### src/rtl/input_assembler.sv
// Reassembles two 9-bit pin beats (low half first) into an 18-bit element, widened to 32 bits.
// Define INPUT_ASSEMBLER_SIGN_EXT_EN to sign-extend elements; otherwise they are zero-extended.
module input_assembler #(
  parameter int unsigned FRAME_WORDS = 4
) (
  input  logic        clk,
  input  logic        rst_n,
  input  logic [8:0]  in_data,
  input  logic        in_valid,
  output logic        in_ready,
  output logic [31:0] out_data,
  output logic        out_valid,
  input  logic        out_ready,
  output logic        out_last
);

  localparam int unsigned CW = (FRAME_WORDS > 1) ? $clog2(FRAME_WORDS) : 1;
  localparam logic [CW-1:0] LAST_IDX = CW'(FRAME_WORDS - 1);

  typedef enum logic [1:0] {
    LO,
    HI,
    FULL
  } state_t;

  state_t        state, state_nxt;
  logic [8:0]    lo_buf;
  logic [CW-1:0] count;
  logic [31:0]   data_q;
  logic [13:0]   ext;
  logic          in_acc;
  logic          out_acc;

  always_comb begin
    out_valid = (state == FULL);
    out_last  = out_valid && (count == LAST_IDX);
    out_data  = data_q;
    // A held element frees its slot in the same cycle it is consumed.
    in_ready  = rst_n && ((state != FULL) || out_ready);
    in_acc    = in_valid && in_ready;
    out_acc   = out_valid && out_ready;
  end

  always_comb begin
`ifdef INPUT_ASSEMBLER_SIGN_EXT_EN
    ext = {14{in_data[8]}};
`else
    ext = '0;
`endif
  end

  always_comb begin
    state_nxt = state;
    case (state)
      LO:      if (in_acc) state_nxt = HI;
      HI:      if (in_acc) state_nxt = FULL;
      FULL:    if (out_acc) state_nxt = in_acc ? HI : LO;
      default: state_nxt = LO;
    endcase
  end

  always_ff @(posedge clk) begin
    if (!rst_n) begin
      state  <= LO;
      lo_buf <= '0;
      count  <= '0;
      data_q <= '0;
    end else begin
      state <= state_nxt;
      if (in_acc && (state != HI))
        lo_buf <= in_data;
      if (in_acc && (state == HI))
        data_q <= {ext, in_data, lo_buf};
      if (out_acc)
        count <= (count == LAST_IDX) ? '0 : count + CW'(1);
    end
  end

endmodule

### config.mk
export PLATFORM = asap7
export DESIGN_NAME = input_assembler
export DESIGN_NICKNAME = d
export VERILOG_FILES = /design/src/rtl/input_assembler.sv
export SDC_FILE = /design/constraint.sdc
export NUM_CORES = 1
export LEC_CHECK = 0
export ABC_AREA = 1
export BUFFER_PORTS_ARGS = -buffer_cell BUFx2_ASAP7_75t_R
export CAP_MARGIN = 20
export CELL_PAD_IN_SITES_DETAIL_PLACEMENT = 0
export CELL_PAD_IN_SITES_GLOBAL_PLACEMENT = 1
export CORE_MARGIN = 1
export CORE_UTILIZATION = 42
export CORNER = BC
export CTS_CLUSTER_DIAMETER = 10
export CTS_CLUSTER_SIZE = 12
export DETAILED_ROUTE_END_ITERATION = 16
export PLACE_DENSITY = 0.86
export REMOVE_ABC_BUFFERS = 1
export SKIP_CTS_REPAIR_TIMING = 1
export SYNTH_ARGS = -nofsm -noshare
export SYNTH_HDL_FRONTEND = slang
export SYNTH_SLANG_ARGS = --single-unit
### constraint.sdc
# times in ps, capacitances in fF
create_clock -name clk -period 225 [get_ports clk]
set_input_delay 0 -clock clk [delete_from_list [all_inputs] [get_ports clk]]
set_output_delay 0 -clock clk [all_outputs]
set_load 2 [all_outputs]
== Yosys cells after proc, flatten, opt, wreduce, memory -nomap -nowiden ==
Cells that the tools add are included.
Word-level totals
  bits in writable memories: 0
  word-level logic and storage cells: 28
  bits in latches: 0
  bits in read-only memories: 0
  bits in registers: 31
  bits of input ports: 13
  memories: 0
Operators by class
  divide/modulo/power cells: 0
  multiplexer cells: 6
  add/subtract/negate cells: 1
  multipliers: 0
  bitwise gates (word level): 0
  $lt $le $gt $ge: 0
  equality and inequality tests: 8
  reduce and logical (&&, ||, !) cells: 9
  shift-type cells: 0
Operators with widths (number)
  two-way mux 2 bit: 4
  logical AND 1 bit: 6
  != test 2 bit, second input constant: 3
  case mux 2 bit (3 select lines): 1
  == test 2 bit, second input constant: 2
  != test 2 x 1 -> 1 bit, second input constant: 2
  AND reduction 3 bit: 1
  adder 2 x 1 -> 2 bit, second input constant: 1
  == test 2 x 1 -> 1 bit, second input constant: 1
  zero test 2 bit: 1
  logical OR 1 bit: 1
  two-way mux 1 bit: 1

== Logic depth before layout (Yosys ltp) ==
Gate-level depths: netlist of run 1.
  depth in word-level cells: 7
  mapped depth: 7
  mapped depth without buffers: 6

== Least setup slack after synthesis of run 1 ==
Ideal clock, no wire load.
  kind: reg-to-reg
  from: register state[0]
  to: register data_q[10] (netlist: out_data[10])
  cell stages (with the launch flop): 7
  library setup time: 13.9 ps
  path slack: 56.8 ps
  required time: 211.1 ps
  path buffers: 1
  data arrival time: 154.4 ps
  cell sequence: DFFHQNx1 -> NAND2x1 -> OAI21x1 -> NOR2x2 -> BUFx12f -> NAND3x1 -> AOI21x1
Between the ends
  cells in the longest elaborated chain, start to end: 5
  elaborated cells on any way between the ends: 6
RTL lines
  from (decl): line 26  | state_t state, state_nxt;
  from (signal assigned): line 69  | state <= state_nxt;
  != test 2 bit: line 39  | in_ready = rst_n && ((state != FULL) || out_ready);
  logical OR 1 bit: line 39
  logical AND 1 bit: line 39
  logical AND 1 bit: line 40  | in_acc = in_valid && in_ready;
  logical AND 1 bit *: line 72  | if (in_acc && (state == HI))
  to (signal assigned): line 73  | data_q <= {ext, in_data, lo_buf};
  to (decl): line 29  | logic [31:0] data_q;
Every way passes the cells marked *; elsewhere a longest branch is shown, timed or not.
A chain may end at the register's enable or synchronous reset.

== Worst setup path after layout of run 1 ==
  from: register state[0]
  to: register lo_buf[5]
Between the ends
  cells in the longest elaborated chain, start to end: 5
  elaborated cells on any way between the ends: 6
RTL lines
  != test 2 bit: line 39
  logical OR 1 bit: line 39
  logical AND 1 bit: line 39
  logical AND 1 bit: line 40
  logical AND 1 bit *: line 70  | if (in_acc && (state != HI))
  to (signal assigned): line 71  | lo_buf <= in_data;
  to (decl): line 27  | logic [8:0] lo_buf;
Marked as above.

==> results of run 1 <==
-- cell families after synthesis --
kind of cell    share of synthesized area
flops                              0.3464
compound gates                     0.2615
simple gates                       0.2240
other cells                      0.001676
xor+xnor                         0.006145
buf+inv                            0.1603
-- where the power goes --
group,internal [mW],switching (mW)
logic,0.0278,0.0579
registers,0.214,0.00253
clock network,0.0728,0.0769
total,0.314,0.137
-- area by class of cell --
class	instances	area, µm²
fill	329	27.57
clock inverter	1	0.07290
tie	14	0.6124
timing repair buffer	65	5.147
tap	56	1.633
multi-input combinational	101	12.83
inverter	35	1.575
sequential	31	9.040
clock buffer	7	0.7144
-- registers in the layout, indices dropped and copies added (netlist names) --
| register | count |
|---|---|
| lo_buf | 9 |
| count | 2 |
| out_data | 18 |
| state | 2 |
-- through the flow --
stage	total power [mW]	util	setup TNS [ps]
after floorplan	0.2799	-	-355.0
after global placement	0.3021	0.4914	0
after detailed placement	0.3023	0.4914	0
after CTS	0.4454	0.5047	0
after global routing	0.4641	0.5342	0
final	0.4515	0.5342	0
-- synth_stat cells (all sizes together) --
| cell type | instances | area share |
|---|---|---|
| AND3 | 2 | 0.0067 |
| AO21 | 2 | 0.0073 |
| AOI21 | 28 | 0.13 |
| BUF | 27 | 0.10 |
| DFFHQN | 31 | 0.35 |
| INV | 35 | 0.060 |
| NAND2 | 3 | 0.012 |
| NAND3 | 27 | 0.17 |
| NOR2 | 9 | 0.039 |
| OA21 | 1 | 0.0039 |
| OAI21 | 28 | 0.13 |
| TIELO | 1 | 0.0017 |
| XOR2 | 1 | 0.0061 |
-- final timing paths --
| check | to | slack [ps] |
|---|---|---|
| worst min-delay path | lo_buf[0]$_SDFFE_PN0P_ | 0.5 |
| worst max-delay path | lo_buf[5]$_SDFFE_PN0P_ | 37 |
| worst max register to register | lo_buf[5]$_SDFFE_PN0P_ | 37 |
| worst min register to register | out_data[4]$_SDFFE_PN0P_ | 44 |
-- critical path: stages (launching register included) --
cell	delay, ps
DFFHQNx1	56
NAND2x1	27
OAI21x1	14
NOR2x2	27
BUFx6f	25
NAND3x1	10
AOI21x1	10
-- metal layers --
layer,part of all wire,GRT usage,up-vias
M4,0.081,0.02976,32
M6,0,0,0
M2,0.41,0.1150,862
M7,0,0,-
M5,0.051,0.02369,0
M1,-,-,711
M3,0.46,0.09082,75
==> impl_metrics.csv, run 1 <==
group,metric,value,unit
sta,period_share,0.8348,
run,cap_viol_max_count,0,
setup_path,required,249,ps
sta,rsz0062_at_grt,"false",
placed_design,dp.cells,278,
floorplan,num_rows,28,
clock_tree,root_buffer,"BUFx2",
synthesis,seq_area_frac_synth,0.3464,
drt,routed_wl,408,µm
drt,viasPerCell,5.419,
setup_path,arrival,212,ps
setup_path,reg2reg_from,"state[0]$_SDFFE_PN0P_",
synthesis,netlist_area,26.10,µm²
setup_path,cp_max_fo,10,
drt,drt-m2-wl,166,µm
placed_design,dp_hpwl,294.5,µm
drt,vias,1680,
clock_tree,cts-buffers-inserted,5,
floorplan,coreArea,59.19,µm²
drt,firstDrtPassIters,2,
drt,drt_iter0_drc,33,
floorplan,die_x,9.882,µm
sta,fin_skew,3.272,ps
sta,final_max_slew_viol_count,0,
setup_path,start_kind,"flop",
setup_path,worst-r2r-cell-count,6,
sta,final.min_clock_period,187.8,ps
drt,post_drt_wl_per_cell,1.316,µm
status,outcome,"complete, no violations",
sta,fmax,5.324,GHz
min_path,holdPathStages,4,
floorplan,ioPinCount,48,
clock_tree,htreeDepth,2,
synthesis,synth_cell_types,21,
final_layout,fin_cells,310,
sta,worst_slew_pin_slew,96.95,ps
min_path,hold_path_class,"primary input to flop",
global_routing,grt_pass1_vias,1529,
setup_path,crit_type,"flop to flop",
global_routing,grt_usage,0.05249,
clock_tree,clock_sinks,31,
clock_tree,clk_pin_slew,23,ps
setup_path,critPathCaptureType,"flop",
placed_design,detailedPlace.worstSlack,44.76,ps
final_layout,syn_to_final_growth,21.17,%
floorplan,die_y,9.882,µm
final_layout,final_cell_mix,"BUFx2 (62), INVx1 (32), DFFHQNx1 (31)",
clock_tree,insertion_delay,38,ps
placed_design,finalWeightedCongestion,0.5201,
drt,drtAntennaViolNets,0,
min_path,worstHoldStart,"in_valid",
synthesis,netlist_instances,195,
final_layout,design_area,31.62,µm²
sta,final.setup.worst_slack,37.17,ps
final_layout,diodes,0,
power,peakVddDrop,3.736,mV
final_layout,layout-drive-gt1-share,0.3307,
floorplan,initial_core_util,0.4409,
drt,drc,0,
sta,final-setup-viol-count,0,
sta,holdWs,0.5081,ps
setup_path,critPathLaunch,"state[0]$_SDFFE_PN0P_",
placed_design,port_buffers,33,
global_routing,grt_max_degree,30,
drt,wl_m4,33,µm
power,p_leak,18.55,nW
sta,hold_violations,0,
synthesis,ys_ff_latch,31,
synthesis,syn_area_per_cell,0.1338,µm²
drt,wl_m3,186,µm
sta,slew_headroom,0.6970,
global_routing,grt_overflow,0,
clock_tree,cts_buffer_depth,2,
power,powerDensity,14280,mW/mm²
global_routing,grt_pass1_wl,660,µm
clock_tree,tritoncts,"built",
final_layout,num-nets-final,266,
synthesis,yosysWarnings,1,
final_layout,layout_commonest_cell,"BUFx2",
placed_design,postPlaceCellArea,29.09,µm²
floorplan,die_area,97.65,µm²
Power figures use the tool's default switching activity.
==> run 2, diff against run 1 <==
- clock period: 225 -> 190 ps (I/O delays scaled with it)
==> impl_metrics.csv, run 2 (synthesis gave the netlist of run 1 again) <==
group,metric,value,unit
status,outcome,"complete, no violations",
min_path,worstHoldStart,"out_ready",
drt,drtAntennaViolNets,0,
setup_path,crit_type,"flop to flop",
setup_path,r2r-end,"out_data[13]$_SDFFE_PN0P_",
min_path,hold_end,"count[1]$_SDFFE_PN0P_",
clock_tree,tritoncts,"built",
final_layout,layout-drive-gt1-share,0.3411,
clock_tree,htreeDepth,2,
power,peakVddDrop,3.719,mV
clock_tree,cts_buffer_depth,2,
final_layout,fin_cells,314,
sta,final.min_clock_period,175.6,ps
setup_path,cp_max_fo,9,
setup_path,start_kind,"flop",
drt,drt_iter0_drc,12,
drt,vias,1694,
global_routing,grt_overflow,0,
floorplan,coreArea,59.19,µm²
setup_path,critPathCaptureType,"flop",
floorplan,die_area,97.65,µm²
setup_path,slowest_delay,43,ps
final_layout,layout_commonest_cell,"BUFx2",
sta,hold_violations,0,
setup_path,arrival,205,ps
clock_tree,clk_pin_slew,22,ps
setup_path,required,220,ps
min_path,hold_path_class,"primary input to flop",
global_routing,grt_util_m2,0.1032,
floorplan,num_rows,28,
clock_tree,clock_sinks,31,
sta,rsz0062_at_grt,"false",
sta,fin_skew,2.445,ps
placed_design,dp.cells,280,
placed_design,finalWeightedCongestion,0.4991,
power,p_leak,18.55,nW
clock_tree,insertion_delay,36,ps
global_routing,grt_usage,0.05079,
final_layout,final_cell_mix,"BUFx2 (65), INVx1 (32), DFFHQNx1 (31)",
floorplan,die_x,9.882,µm
run,cap_viol_max_count,0,
power,finalPower,0.5104,mW
placed_design,detailedPlace.worstSlack,24.14,ps
floorplan,ioPinCount,48,
final_layout,num-nets-final,270,
clock_tree,cts-buffers-inserted,5,
global_routing,grt_pass1_wl,634,µm
clock_tree,root_buffer,"BUFx2",
sta,period_share,0.9240,
placed_design,port_buffers,33,
sta,fmax,5.696,GHz
setup_path,reg2reg_from,"state[0]$_SDFFE_PN0P_",
global_routing,grt_pass1_vias,1571,
drt,firstDrtPassIters,2,
sta,final_max_slew_viol_count,0,
global_routing,grt_most_used_layer,"M2",
sta,worst_slew_pin_slew,102.4,ps
drt,post_drt_wl_per_cell,1.255,µm
drt,viasPerCell,5.395,
setup_path,rrSetupSlack,14,ps
final_layout,diodes,0,
setup_path,worst-r2r-cell-count,8,
floorplan,initial_core_util,0.4409,
min_path,holdPathStages,5,
sta,final-setup-viol-count,0,
sta,final.setup.worst_slack,14.45,ps
power,powerDensity,16100,mW/mm²
final_layout,final_util,0.5357,
drt,drc,0,
sta,slew_headroom,0.6799,
global_routing,m4_usage,0.02687,
floorplan,die_y,9.882,µm
placed_design,dp_hpwl,292.4,µm
setup_path,slowest_stage,"DFFHQNx1",
setup_path,cp_cell_sequence,"BUFx3 -> NAND2x1 -> OAI21x1 -> NOR2x2 -> BUFx3 -> NAND3x1 -> AOI21x1 -> BUFx2",
final_layout,largest_reg_flops,18,
global_routing,grt_max_degree,30,
drt,routed_wl,394,µm
global_routing,gr-usage-m3,0.09528,
final_layout,syn_to_final_growth,21.51,%
setup_path,crit_path_frequent_cell,"BUFx3",
-- run 2: through the flow --
step	instance area (µm²)	hold slack (ps)	setup TNS, ps
final	31.71	3.926	0
after global placement	29.15	17.77	0
after global routing	31.71	2.565	0
after floorplan	24.06	0.002747	-1370
after CTS	29.82	-25.05	0
after detailed placement	29.15	17.53	0
-- run 2: where the power goes --
part | total [mW] | internal [mW] | switching, mW
logic | 0.103 | 0.0337 | 0.0696
registers | 0.255 | 0.253 | 0.00219
clock network | 0.152 | 0.0672 | 0.0847
total | 0.510 | 0.354 | 0.156
-- run 2: cell type report --
type,count,area (µm²)
Multi-Input combinational cell,101,12.83
Tie cell,14,0.6124
Timing Repair Buffer,69,5.351
Fill cell,351,27.48
Tap cell,56,1.633
Inverter,35,1.575
Sequential cell,31,9.040
Clock buffer,8,0.6707
-- run 2: worst max-delay path: cells and delay by family, from the launching register on --
kind,cells,cell delay [ps]
AND/OR/NAND/NOR,3,38
AO/OA/AOI/OAI,2,23
flip-flops,1,43
buffers and inverters,3,62
-- run 2: how the worst max path moves through the flow --
stage	start	to	slack [ps]	cells after the start
finish	state[0]$_SDFFE_PN0P_	out_data[13]$_SDFFE_PN0P_	14	8
global route	state[0]$_SDFFE_PN0P_	out_data[13]$_SDFFE_PN0P_	9	8
CTS	state[0]$_SDFFE_PN0P_	lo_buf[1]$_SDFFE_PN0P_	23	7
detailed placement	state[0]$_SDFFE_PN0P_	out_data[17]$_SDFFE_PN0P_	24	5
global placement	state[0]$_SDFFE_PN0P_	out_data[3]$_SDFFE_PN0P_	25	5
floorplan	rst_n	state[0]$_SDFFE_PN0P_	-58	5
-- run 2: per-layer routing --
layer  routed length [µm]  part of all wire
M3                    184              0.47
M5                     19             0.048
M6                      0                 0
M2                    154              0.39
M7                      0                 0
M4                     35             0.089
